`src/rtl/digit_to_uart_tx_pkg.sv`:
```
// Shared definitions for the digit <-> UART transmit/receive path: FSM states,
// blank-digit code and byte ordering of the 16-bit digit word.
`default_nettype none

package digit_to_uart_tx_pkg;

  typedef enum logic [2:0] {
    ST_IDLE      = 3'd0,
    ST_LOAD      = 3'd1,
    ST_WAIT_ACK  = 3'd2,
    ST_WAIT_DONE = 3'd3,
    ST_GAP       = 3'd4
  } tx_state_e;

  localparam logic [3:0] BLANK_DIGIT = 4'hB;

  // Byte index 0 goes out first and carries the two most-significant digits.
  localparam logic BYTE_HI_IDX = 1'b0;
  localparam logic BYTE_LO_IDX = 1'b1;

  function automatic logic [7:0] select_byte(input logic [15:0] word, input logic idx);
    return (idx == BYTE_HI_IDX) ? word[15:8] : word[7:0];
  endfunction

endpackage

`default_nettype wire

```
`src/rtl/digit_to_uart_tx_wait_counter.sv`:
```
// Saturating up-counter with synchronous clear and a terminal-count compare,
// shared between the inter-byte gap and the acknowledge timeout.
`default_nettype none

module tx_wait_counter #(
  parameter int CNT_W = 16
) (
  input  logic             clk,
  input  logic             reset,
  input  logic             clear_i,
  input  logic             enable_i,
  input  logic [CNT_W-1:0] terminal_i,
  output logic             at_terminal_o
);

  logic [CNT_W-1:0] count_q;

  always_ff @(posedge clk or negedge reset) begin
    if (!reset) begin
      count_q <= '0;
    end else if (clear_i) begin
      count_q <= '0;
    end else if (enable_i && (count_q != {CNT_W{1'b1}})) begin
      count_q <= count_q + 1'b1;
    end
  end

  assign at_terminal_o = (count_q == terminal_i);

endmodule

`default_nettype wire

```
`src/rtl/digit_to_uart_tx.sv`:
```
// Snapshots four display digits on request and sends them to a UART transmitter
// as two bytes, most-significant digit pair first.
`default_nettype none

module digit_to_uart_tx
  import digit_to_uart_tx_pkg::*;
#(
  parameter int GAP_CYCLES  = 16,
  parameter int ACK_TIMEOUT = 1024,
  parameter int CNT_W       = 16
) (
  input  logic       clk,
  input  logic       reset,
  input  logic [3:0] digit0,
  input  logic [3:0] digit1,
  input  logic [3:0] digit2,
  input  logic [3:0] digit3,
  input  logic       send,
  input  logic       Tx_BUSY,
  output logic [7:0] Tx_DATA,
  output logic       Tx_WR,
  output logic       Tx_EN,
  output logic       busy,
  output logic       done,
  output logic       timeout
);

  localparam logic [CNT_W-1:0] GAP_TC = CNT_W'(GAP_CYCLES - 1);
  localparam logic [CNT_W-1:0] ACK_TC = CNT_W'(ACK_TIMEOUT - 1);

  tx_state_e   state_q, state_d;
  logic        idx_q, idx_d;
  logic [15:0] word_q, word_d;
  logic [7:0]  data_q, data_d;
  logic        wr_q, wr_d;
  logic        en_q, en_d;
  logic        busy_q, busy_d;
  logic        done_q, done_d;
  logic        tout_q, tout_d;
  logic        cnt_clr, cnt_en, cnt_tc;

  tx_wait_counter #(.CNT_W(CNT_W)) u_wait_counter (
    .clk          (clk),
    .reset        (reset),
    .clear_i      (cnt_clr),
    .enable_i     (cnt_en),
    .terminal_i   ((state_q == ST_GAP) ? GAP_TC : ACK_TC),
    .at_terminal_o(cnt_tc)
  );

  always_ff @(posedge clk or negedge reset) begin
    if (!reset) begin
      state_q <= ST_IDLE;
      idx_q   <= BYTE_HI_IDX;
      word_q  <= 16'hFFFF;
      data_q  <= 8'h00;
      wr_q    <= 1'b0;
      en_q    <= 1'b0;
      busy_q  <= 1'b0;
      done_q  <= 1'b0;
      tout_q  <= 1'b0;
    end else begin
      state_q <= state_d;
      idx_q   <= idx_d;
      word_q  <= word_d;
      data_q  <= data_d;
      wr_q    <= wr_d;
      en_q    <= en_d;
      busy_q  <= busy_d;
      done_q  <= done_d;
      tout_q  <= tout_d;
    end
  end

  always_comb begin
    state_d = state_q;
    idx_d   = idx_q;
    word_d  = word_q;
    data_d  = data_q;
    wr_d    = 1'b0;
    done_d  = 1'b0;
    tout_d  = 1'b0;
    cnt_clr = 1'b0;
    cnt_en  = 1'b0;

    unique case (state_q)
      ST_IDLE: begin
        // A request arriving while the transmitter is still busy is held off.
        if (send && !Tx_BUSY) begin
          word_d  = {digit3, digit2, digit1, digit0};
          idx_d   = BYTE_HI_IDX;
          state_d = ST_LOAD;
        end
      end
      ST_LOAD: begin
        data_d  = select_byte(word_q, idx_q);
        wr_d    = 1'b1;
        cnt_clr = 1'b1;
        state_d = ST_WAIT_ACK;
      end
      ST_WAIT_ACK: begin
        if (Tx_BUSY) begin
          state_d = ST_WAIT_DONE;
        end else if (cnt_tc) begin
          tout_d  = 1'b1;
          state_d = ST_IDLE;
        end else begin
          cnt_en = 1'b1;
        end
      end
      ST_WAIT_DONE: begin
        if (!Tx_BUSY) begin
          cnt_clr = 1'b1;
          state_d = ST_GAP;
        end
      end
      ST_GAP: begin
        if (cnt_tc) begin
          if (idx_q == BYTE_HI_IDX) begin
            idx_d   = BYTE_LO_IDX;
            state_d = ST_LOAD;
          end else begin
            done_d  = 1'b1;
            state_d = ST_IDLE;
          end
        end else begin
          cnt_en = 1'b1;
        end
      end
      default: state_d = ST_IDLE;
    endcase

    en_d   = (state_d != ST_IDLE);
    busy_d = (state_d != ST_IDLE);
  end

  assign Tx_DATA = data_q;
  assign Tx_WR   = wr_q;
  assign Tx_EN   = en_q;
  assign busy    = busy_q;
  assign done    = done_q;
  assign timeout = tout_q;

endmodule

`default_nettype wire
```
`config.mk`:
```
export PLATFORM = ihp-sg13g2
export DESIGN_NAME = digit_to_uart_tx
export DESIGN_NICKNAME = d
export VERILOG_FILES = /design/src/rtl/digit_to_uart_tx_pkg.sv /design/src/rtl/digit_to_uart_tx_wait_counter.sv /design/src/rtl/digit_to_uart_tx.sv
export SDC_FILE = /design/constraint.sdc
export NUM_CORES = 1
export LEC_CHECK = 0
export BUFFER_PORTS_ARGS = -buffer_cell sg13g2_buf_2
export CAP_MARGIN = 20
export CORE_UTILIZATION = 43
export DETAILED_ROUTE_END_ITERATION = 10
export GPL_TIMING_DRIVEN = 0
export SYNTH_ARGS = -nofsm -noshare
export SYNTH_HDL_FRONTEND = slang
export SYNTH_SLANG_ARGS = --single-unit
export TNS_END_PERCENT = 5
```
`constraint.sdc`:
```
create_clock -name clk -period 3.3 [get_ports clk]
set_clock_uncertainty 0.15 [all_clocks]
set_input_delay 0.33 -clock clk [delete_from_list [all_inputs] [get_ports clk]]
set_output_delay 0.33 -clock clk [all_outputs]
set_load 0.03 [all_outputs]
```
# Yosys cells after proc, flatten, opt, wreduce, memory -nomap -nowiden

Cells that the tools add are included.

Add/subtract/negate cells: 1
$mul: 0
Divide/modulo/power cells: 0
Order comparisons: 0
Eq/ne operators: 8
Shift operators: 0
Multiplexer cells: 26
Bitwise gates (word level): 0
Reductions and logical operators: 9

Operator list:

| kind                                                            | count |
|---|---|
| 16-bit 2-to-1 mux                                               | 2 |
| 16-bit by 1-bit adder with 16-bit output, second input constant | 1 |
| 16-bit by 10-bit == test with 1-bit output                      | 1 |
| 16-bit != test, second input constant                           | 1 |
| 3-bit 2-to-1 mux                                                | 5 |
| 3-bit case mux with 5 select lines                              | 1 |
| 1-bit 2-to-1 mux                                                | 13 |
| 10-bit 2-to-1 mux                                               | 1 |
| 8-bit 2-to-1 mux                                                | 1 |
| 3-bit by 2-bit == test with 1-bit output, second input constant | 2 |
| 1-bit case mux with 2 select lines                              | 3 |
| 2-bit != test, second input constant                            | 2 |
| 2-bit nonzero test                                              | 2 |
| 3-bit by 1-bit == test with 1-bit output, second input constant | 1 |
| 3-bit == test, second input constant                            | 1 |
| 3-bit logical NOT                                               | 1 |
| 3-bit AND reduction                                             | 1 |
| 3-bit nonzero test                                              | 1 |
| 1-bit logical AND                                               | 2 |
| 2-bit AND reduction                                             | 1 |
| 1-bit logical NOT                                               | 1 |

Flip-flop bits (word level): 48
Latch bits: 0
Memory bits (writable): 0
Bits in read-only memories: 0
Input port bits: 20
Output and inout port bits: 13
Logic and storage cells: 53
Memories kept: 0

# Depth between registers and ports, before layout

Gate-level depths: netlist of run 1.

Depth in word-level cells: 9
Mapped depth: 8
Mapped depth without buffers: 6

# By module

A second synthesis of run 1 with hierarchy kept.

Cell total of the unflattened synthesis: 243
Area, all modules: 4501.5 um^2

By module, submodules not included:

| module           | instances | cells each | area an instance (um^2) | seq. area each (um^2) |
|---|---|---|---|---|
| digit_to_uart_tx | 1         | 128        | 2663.5                  | 1567.6 |
| tx_wait_counter  | 1         | 115        | 1838.0                  | 783.8 |

# Worst setup path before layout of run 1

OpenSTA, ideal clock, no wires.

Kind: reg2reg
From: register u_wait_counter.count_q[0]
To: register u_wait_counter.count_q[1]
Arrival: 1193 ps
Slack: 1840 ps
Stages on the path, launching flop included: 7
Clock period less this slack: 1460 ps
Cell sequence: dfrbpq_1 nand4_1 or4_1 o21ai_1 o21ai_1 o21ai_1 a21o_1

Longest elaborated chain between the ends: 6
Elaborated cells between the ends (all ways): 10
Classes of those cells: 1 x add/sub; 2 x eq/ne; 5 x mux; 2 x reduce/logical

Ends and longest elaborated chain:

| element                                                                                          | line                                | RTL |
|---|---|---|
| start, declared                                                                                  | digit_to_uart_tx_wait_counter.sv:16 | `logic [CNT_W-1:0] count_q;` |
| start signal, assigned                                                                           | digit_to_uart_tx_wait_counter.sv:24 | `count_q <= count_q + 1'b1;` |
| parallel branches: the longest is 6 deep, another holds 16-bit by 1-bit adder with 16-bit output | n/a                                 |  |

Several ways; the timed one is not identified. The select of a mux whose other input is x is not followed.
A chain may end at the register's enable or synchronous reset.

# Worst setup path in the final report of run 1

From: register u_wait_counter.count_q[0]
To: register u_wait_counter.count_q[6]

The elaborated chain is that of the path after synthesis.

==> results of run 1 <==
[cell families after synthesis]
group / count (synthesis) / synth area share (%)
flip-flops: 48 / 57.1
multiplexers: 14 / 6.16
buffers and inverters: 21 / 3.30
AO/OA/AOI/OAI: 53 / 12.6
AND/OR/NAND/NOR: 94 / 19.4
XOR/XNOR: 4 / 1.41
[layout by cell type (no fill, tap or decap), types with 6 or more instances in the layout]
master,Yosys,routed
dfrbpq_1,48,48
nand3_1,6,6
o21ai_1,36,36
a21oi_1,7,7
a21o_1,6,6
mux2_1,14,14
buf_1,10,25
nor2_1,13,13
nand2_1,35,35
and2_1,7,7
buf_2,1,33
inv_1,10,10
nor3_1,8,8
buf_4,0,9
[layout make-up]
class	count	area, um^2
fill	542	4560
sequential	48	2350
multi-input combinational	165	1630
timing repair buffer	47	399
clock buffer	9	131
buffer	11	81.6
inverter	10	54.4
[routing by layer]
| metal | global-route usage, % | wire length [um] | vias to the layer above |
|---|---|---|---|
| Metal1 | - | - | 955 |
| Metal4 | 0.0534 | 100 | 0 |
| Metal5 | 0 | 0 | - |
| Metal2 | 13.8 | 3630 | 781 |
| Metal3 | 9.21 | 3120 | 24 |
[stage by stage]
| stage | hold slack (ns) | worst slack [ns] | cell area (um^2) |
|---|---|---|---|
| detailed placement | 0.126 | 1.53 | 4520 |
| global placement | 0.121 | 1.57 | 4410 |
| floorplan | 0.112 | 1.84 | 4120 |
| CTS | 0.0682 | 1.52 | 4650 |
| finish | 0.0829 | 1.53 | 4650 |
| global route | 0.0486 | 1.39 | 4650 |
[registers in the layout (all words and copies together), names as in the netlist]
register                count
Tx_DATA                     8
Tx_WR                       1
busy                        1
done                        1
idx_q                       1
state_q                     3
timeout                     1
u_wait_counter.count_q     16
word_q                     16
[path summary, 6_finish.rpt]
path | startpoint | end | slack [ns] | cells after the start
hold reg to reg | Tx_DATA[0] | Tx_DATA[0] | 0.13 | 2
min in group asynchronous | reset | u_wait_counter.count_q[9] | 0.29 | 2
hold / removal | digit0[1] | word_q[1] | 0.08 | 2
setup reg to reg | u_wait_counter.count_q[0] | u_wait_counter.count_q[6] | 1.53 | 7
max in group asynchronous | reset | Tx_DATA[2] | 2.07 | 4
setup / recovery | u_wait_counter.count_q[0] | u_wait_counter.count_q[6] | 1.53 | 7
[power groups by stage]
stage	combinational (W)	sequential [W]	clock, W
6_report	0.000469	0.00111	0.000221
5_1_grt	0.000530	0.00113	0.000251
4_1_cts	0.000477	0.00111	0.000230
3_5_place_dp	0.000475	0.00112	0
3_3_place_gp	0.000453	0.00112	0
2_1_floorplan	0.000276	0.00116	0
==> results.py, run 1 <==
metrics = {
    "sta": {
        "hold_viol_final": 0,
        "period_minus_slack_ns": 1.77,
        "tightest_slew_ns": 0.386,
        "relSlewSlack_pct": 84.6,
        "finalMaxSlewViolations": 0,
        "timing.final.crit_share_pct": 53.6,
        "fmax_mhz": 565,
        "setup_viol": 0,
        "drv_fanout": 0,
        "rsz0062_at_grt": "no",
        "fin_tns_setup_ns": 0,
    },
    "finish": {
        "finalNonFillerCells": 290,
        "area.growth.synth_to_final_pct": 12.9,
        "n_antenna_cell": 0,
        "drive_above_1_share_pct": 15.5,
        "layout.nets": 312,
        "fin_util_pct": 50.5,
    },
    "power_and_ir_drop": {
        "seqPwrFrac_pct": 61.7,
        "swShare_pct": 26.0,
        "power.density_mw_per_mm2": 388,
        "clkPwrFrac_pct": 12.3,
        "power.switching_w": 0.000469,
        "power_w": 0.00180,
        "p_int_w": 0.00133,
        "power_leakage_nw": 305,
        "power_frac_comb_pct": 26.0,
        "max-vdd-ir-drop_uv": 3050,
    },
    "logic_synthesis": {
        "ys_ff_latch": 48,
        "syn_inst": 234,
        "ys_warn_count": 1,
        "yosysTopAreaCell": "dfrbpq_1",
        "yosysUniqueCellTypes": 26,
        "synth_top_area_share_pct": 57.1,
        "yosys_most_used_dff": "dfrbpq_1",
        "yosysSeqAreaShare_pct": 57.1,
        "netlist_area_mm2": 0.00412,
        "post-synth-top-count-cell": "dfrbpq_1",
        "syn-num-nets": 254,
        "synthTopCellsByCount": "dfrbpq_1 (48), o21ai_1 (36), nand2_1 (35)",
        "ys_top_cells_by_area": "dfrbpq_1 (57%), o21ai_1 (7.9%), nand2_1 (6.2%)",
        "synth_area_per_cell_um2": 17.6,
    },
    "clocking": {
        "h-tree-depth": 3,
        "postCtsResizedCells": 0,
        "clockBufferDepth": 2,
        "path_clk_slew_ns": 0.05,
        "cts.root.buffer_cell": "buf_4",
        "numCtsBuffers": 9,
        "tritoncts": "done",
        "cts_setup_buffers": 0,
        "clock_latency_ns": 0.23,
        "cts_hold_buf": 0,
        "clock-sinks": 48,
    },
    "floorplan": {
        "die_area_mm2": 0.0177,
        "core_area_mm2": 0.00921,
        "die_h_um": 133,
        "core.rowCount": 25,
        "tapCellCount": 0,
        "start_util_pct": 44.7,
        "ios": 33,
        "die_w_um": 133,
    },
    "critical_path": {
        "cpMaxStageDelayCell": "o21ai_1",
        "path_cells": "nand4_1 > or4_1 > o21ai_1 > nor2_2 > buf_1 > nand3_1 > mux2_1",
        "slowest_delay_ns": 0.30,
        "crit_type": "register to register",
        "endpoint_kind": "register",
        "critPathLaunchType": "register",
        "cp_top_family": "simple AND/OR/NAND/NOR gates",
        "path_buf_inv": 1,
        "arrival_ns": 1.74,
        "worst_ep_required_time_ns": 3.27,
        "critPathMaxFanout": 8,
    },
    "run": {
        "max-cap-violations": 0,
    },
    "place": {
        "place_inst": 281,
        "gp_congestion": 0.446,
        "hpwlAfterDp_um": 5150,
        "io_buffers": 32,
    },
    "route": {
        "dr.pass1.iters": 4,
        "wl_per_cell_um": 23.6,
        "drt_iter0_markers": 107,
        "via_per_inst": 6.07,
        "ant_nets": 0,
        "routed_wl_um": 6860,
        "vias": 1760,
        "drc": 0,
    },
    "global_routing": {
        "grt_use_total_pct": 5.63,
        "grt_max_degree": 9,
        "globalRoute.totalOverflow": 0,
        "antenna_found_initial": 0,
        "grt_pass1_wl_um": 10900,
        "grt_pass1_vias": 1844,
    },
    "run_status": {
        "status": "completed",
    },
    "min_path": {
        "hp-class": "input pin to register",
    },
}
(Power assumes the default switching activity.)
==> inputs of run 2 (changes only) <==
==> constraint.sdc (replaced) <==
create_clock -name clk -period 1.68 [get_ports clk]
set_clock_uncertainty 0.15 [all_clocks]
set_input_delay 0.168 -clock clk [delete_from_list [all_inputs] [get_ports clk]]
set_output_delay 0.168 -clock clk [all_outputs]
set_load 0.03 [all_outputs]
==> run 2 against run 1 <==
  * Maximum frequency rose by 8.8%
  * First-iteration DRC count increased by 22%
  * Flip-flop and latch count is the same
  * Register-to-register slack lost 1.5 ns
  * Critical path type unchanged
==> results.py, run 2 (synthesis gave the netlist of run 1 again) <==
metrics = {
    "global_routing": {
        "grt_use_total_pct": 5.97,
        "grt_pass1_vias": 1946,
        "globalRoute.totalOverflow": 0,
        "antenna_found_initial": 0,
        "grt_max_degree": 9,
        "grt_pass1_wl_um": 11600,
    },
    "critical_path": {
        "r2r-end": "u_wait_counter.count_q[14]",
        "critPathMaxFanout": 7,
        "worst_ep_required_time_ns": 1.63,
        "critPathLaunchType": "register",
        "arrival_ns": 1.58,
        "regToRegSetupSlack_ns": 0.05,
        "endpoint_kind": "register",
        "startpoint": "u_wait_counter.count_q[6]",
        "cp_num_cells": 9,
        "cpMaxStageDelayCell": "dfrbpq_1",
        "r2r_start": "u_wait_counter.count_q[6]",
        "path_buf_inv": 3,
        "crit_type": "register to register",
        "slowest_delay_ns": 0.24,
        "path_cells": "nand3_1 > or2_1 > a221oi_1 > buf_2 > buf_1 > buf_1 > nor3_1 > nor2b_1 > a221oi_1",
        "reg2reg_depth": 9,
        "cp_top_family": "simple AND/OR/NAND/NOR gates",
    },
    "run_status": {
        "status": "completed",
    },
    "sta": {
        "timing.final.crit_share_pct": 96.8,
        "holdWs_ns": 0.0270,
        "finalMaxSlewViolations": 0,
        "setup_viol": 0,
        "fmax_mhz": 615,
        "relSlewSlack_pct": 85.6,
        "rsz0062_at_grt": "yes",
        "tightest_slew_ns": 0.360,
        "hold_viol_final": 0,
        "period_minus_slack_ns": 1.63,
        "drv_fanout": 0,
    },
    "clocking": {
        "clockBufferDepth": 2,
        "path_clk_slew_ns": 0.05,
        "h-tree-depth": 3,
        "cts.root.buffer_cell": "buf_4",
        "numCtsBuffers": 9,
        "clock_latency_ns": 0.23,
        "tritoncts": "done",
        "clock-sinks": 48,
    },
    "route": {
        "vias": 1905,
        "dr.pass1.iters": 4,
        "wl_per_cell_um": 23.9,
        "ant_nets": 0,
        "drt_iter0_markers": 131,
        "via_per_inst": 6.05,
        "drc": 0,
        "routed_wl_um": 7530,
    },
    "finish": {
        "drive_above_1_share_pct": 17.1,
        "most-common-layout-cells": "dfrbpq_1 (43), o21ai_1 (36), nand2_1 (35), buf_2 (35), buf_1 (32)",
        "layout.nets": 337,
        "num-fill-cells": 524,
        "n_antenna_cell": 0,
        "final_common_cell": "dfrbpq_1",
        "multi_input_area_mm2": 0.00165,
        "regArea_mm2": 0.00236,
        "fin_util_pct": 54.3,
        "area.growth.synth_to_final_pct": 21.4,
    },
    "place": {
        "hpwlAfterDp_um": 5150,
        "io_buffers": 32,
        "gp_congestion": 0.446,
    },
    "floorplan": {
        "core.rowCount": 25,
        "die_h_um": 133,
        "ios": 33,
        "die_area_mm2": 0.0177,
        "core_area_mm2": 0.00921,
        "tapCellCount": 0,
        "start_util_pct": 44.7,
        "die_w_um": 133,
    },
    "min_path": {
        "hp-start": "Tx_BUSY",
        "hold_depth": 3,
        "holdPathEnd": "u_wait_counter.count_q[14]",
        "hp-class": "input pin to register",
    },
    "power_and_ir_drop": {
        "power_w": 0.00364,
        "max-vdd-ir-drop_uv": 7040,
        "power_leakage_nw": 288,
        "power.density_mw_per_mm2": 727,
    },
    "run": {
        "max-cap-violations": 0,
    },
}
## run 2: worst max path at each step
| stage | endpoint | slack (ns) |
|---|---|---|
| floorplan | u_wait_counter.count_q[1] | 0.22 |
| global placement | u_wait_counter.count_q[3] | -0.05 |
| detailed placement | u_wait_counter.count_q[6] | -0.09 |
| CTS | u_wait_counter.count_q[6] | 0.02 |
| global route | u_wait_counter.count_q[14] | -0.06 |
| finish | u_wait_counter.count_q[14] | 0.05 |
## run 2: timing repair
action                                  CTS  global route
setup buffers                             3             6
pin swaps                                 2             6
endpoints found under the setup margin   11            12
gates resized for setup                   0             8
gates cloned                              0             0
hold buffers                             16             0
hold endpoints to repair                 16             0
## run 2: final cells by class
cell class / instances / area share (%)
inverters: 10 / 1.09
repair buffers: 72 / 14.6
flip-flops and latches: 48 / 47.2
clock buffers: 9 / 2.61
multi-input cells: 165 / 32.9
plain buffers: 11 / 1.63
## run 2: worst register-to-register path: stages, from the launching register on
cell      delay (ns)
dfrbpq_1        0.24
nand3_1         0.19
or2_1           0.18
a221oi_1        0.16
buf_2           0.15
buf_1           0.09
buf_1           0.08
nor3_1          0.06
nor2b_1         0.09
a221oi_1        0.11
## run 2: through the flow
stage / std cells / setup TNS (ns) / area (um^2) / setup WS [ns]
final: 315 / 0 / 5000 / 0.0536
after global routing: 315 / -0.242 / 5000 / -0.0581
after CTS: 309 / 0 / 4940 / 0.0175
after detailed placement: 281 / -0.498 / 4520 / -0.0889
after global placement: 266 / -0.254 / 4410 / -0.0536
after floorplan: 234 / 0 / 4120 / 0.220
## run 2: layer usage
layer,vias up,GRT usage [%],wire (um)
Metal5,-,0,0
Metal4,0,0.0534,232
Metal3,49,9.50,3290
Metal2,848,15.0,4010
Metal1,1008,-,-
## run 2: power by group
part           internal [W]  switching [W]
Combinational      0.000422       0.000583
Clock              0.000197       0.000239
Sequential          0.00206       0.000138
==> inputs of run 3 (changes only) <==
--- a/config.mk
+++ b/config.mk
@@ -5,11 +5,12 @@
 export SDC_FILE = /design/constraint.sdc
 export NUM_CORES = 1
 export LEC_CHECK = 0
-export BUFFER_PORTS_ARGS = -buffer_cell sg13g2_buf_2
+export BUFFER_PORTS_ARGS = -buffer_cell sg13g2_buf_4
 export CAP_MARGIN = 20
 export CORE_UTILIZATION = 43
 export DETAILED_ROUTE_END_ITERATION = 10
 export GPL_TIMING_DRIVEN = 0
+export SETUP_SLACK_MARGIN = 0.15
 export SYNTH_ARGS = -nofsm -noshare
 export SYNTH_HDL_FRONTEND = slang
 export SYNTH_SLANG_ARGS = --single-unit
==> run 3 against run 2 <==
  * Flip-flop and latch count stayed put
  * Register-to-register slack better by 0.11 ns
  * First-iteration DRC count is 43% higher
  * Critical path depth is 1 lower
  * Hold slack worse by 0.0036 ns
  * Clock power is 0.9% higher
  * Clock-buffer cell count stayed put
  * Largest cell class unchanged
  * Largest power group unchanged
  * Highest routed layer unchanged
==> results.py, run 3 (synthesis gave the netlist of run 1 again) <==
metrics = {
    "sta": {
        "fin_tns_setup_ns": 0,
        "finalMaxSlewViolations": 0,
        "period_minus_slack_ns": 1.52,
        "relSlewSlack_pct": 89.2,
        "fmax_mhz": 658,
        "worst_slack_ns": 0.161,
        "timing.final.crit_share_pct": 90.4,
        "rsz0062_at_grt": "yes",
        "hold_viol_final": 0,
        "drv_fanout": 0,
        "setup_viol": 0,
        "tightest_slew_ns": 0.271,
    },
    "critical_path": {
        "critPathMaxFanout": 8,
        "regToRegSetupSlack_ns": 0.16,
        "crit_type": "register to register",
        "reg2reg_depth": 8,
        "r2r_start": "u_wait_counter.count_q[6]",
        "r2r-end": "u_wait_counter.count_q[6]",
        "worst_ep_required_time_ns": 1.64,
        "critPathLaunchType": "register",
        "arrival_ns": 1.48,
        "endpoint_kind": "register",
    },
    "finish": {
        "fin_util_pct": 57.0,
        "regArea_mm2": 0.00236,
        "layout.nets": 342,
        "multi_input_area_mm2": 0.00165,
        "num-fill-cells": 482,
        "drive_above_1_share_pct": 17.5,
        "most-common-layout-cells": "dfrbpq_1 (43), buf_4 (43), o21ai_1 (36)",
        "area.growth.synth_to_final_pct": 27.3,
        "n_antenna_cell": 0,
    },
    "clocking": {
        "tritoncts": "done",
        "path_clk_slew_ns": 0.05,
        "numCtsBuffers": 9,
        "h-tree-depth": 3,
        "cts.root.buffer_cell": "buf_4",
        "clock_latency_ns": 0.23,
        "clockBufferDepth": 2,
        "clock-sinks": 48,
    },
    "floorplan": {
        "die_w_um": 133,
        "die_area_mm2": 0.0177,
        "start_util_pct": 44.7,
        "die_h_um": 133,
        "core.rowCount": 25,
        "core_area_mm2": 0.00921,
        "ios": 33,
        "tapCellCount": 0,
    },
    "place": {
        "io_buffers": 32,
        "hpwlAfterDp_um": 5290,
        "gp_congestion": 0.446,
        "dp_worst_setup_slack_ns": -0.0875,
    },
    "route": {
        "routed_wl_um": 7340,
        "dr.pass1.iters": 4,
        "drt_iter0_markers": 187,
        "vias": 1888,
        "via_per_inst": 5.90,
        "ant_nets": 0,
        "drc": 0,
        "wl_per_cell_um": 22.9,
    },
    "power_and_ir_drop": {
        "power_w": 0.00375,
        "power_leakage_nw": 285,
        "max-vdd-ir-drop_uv": 6240,
        "power.density_mw_per_mm2": 714,
    },
    "global_routing": {
        "grt_use_total_pct": 5.94,
        "grt_pass1_vias": 2001,
        "globalRoute.totalOverflow": 0,
        "antenna_found_initial": 0,
        "grt_pass1_wl_um": 11800,
        "grt_max_degree": 9,
    },
    "min_path": {
        "hp-class": "input pin to register",
        "holdPathEnd": "u_wait_counter.count_q[14]",
        "hp-start": "Tx_BUSY",
        "hold_depth": 3,
    },
    "run": {
        "max-cap-violations": 0,
    },
    "run_status": {
        "status": "completed",
    },
}
run 3: worst max-delay path by stage:
stage                                   start  slack, ns                        end
global route        u_wait_counter.count_q[2]       0.07  u_wait_counter.count_q[2]
detailed placement  u_wait_counter.count_q[0]      -0.09  u_wait_counter.count_q[6]
global placement    u_wait_counter.count_q[0]      -0.06  u_wait_counter.count_q[3]
CTS                 u_wait_counter.count_q[6]       0.13  u_wait_counter.count_q[6]
floorplan           u_wait_counter.count_q[0]       0.22  u_wait_counter.count_q[1]
finish              u_wait_counter.count_q[6]       0.16  u_wait_counter.count_q[6]
run 3: routing by layer:
metal / wire (um) / part of all wire, % / track usage (%)
Metal4: 188 / 2.6 / 0
Metal3: 3350 / 46 / 9.66
Metal2: 3800 / 52 / 14.7
Metal5: 0 / 0 / 0
run 3: layout make-up:
cell class	instances	share of cell area [%]
flip-flops and latches	48	45.0
multi-input cells	165	31.5
repair buffers	77	18.5
clock buffers	9	2.49
plain buffers	11	1.56
inverters	10	1.04
run 3: per-stage QoR:
step | cells | hold slack, ns | cell area [um^2]
floorplan | 234 | 0.0993 | 4120
finish | 320 | 0.0234 | 5250
global placement | 266 | 0.123 | 4580
global route | 320 | 0.0114 | 5250
detailed placement | 281 | 0.127 | 4690
CTS | 313 | 0.0113 | 5140
run 3: worst max-delay path, stage by stage, from the launching register on:
cell      delay (ns)
dfrbpq_1        0.24
nand3_1         0.17
or4_1           0.24
o21ai_1         0.12
buf_2           0.12
nor2_2          0.04
buf_4           0.10
nand3_1         0.07
mux2_1          0.16
run 3: where the power goes:
group / internal, W / switching [W] / total, W
combinational: 0.000525 / 0.000586 / 0.00111
sequential: 0.00206 / 0.000136 / 0.00219
clock: 0.000197 / 0.000243 / 0.000440
run 3: timing repair:
item / CTS / global route
endpoints found under the hold margin: 16 / 0
setup buffers: 7 / 7
endpoints found under the setup margin: 14 / 33
hold buffers: 16 / 0
pin swaps: 6 / 6
resized for setup: 3 / 8
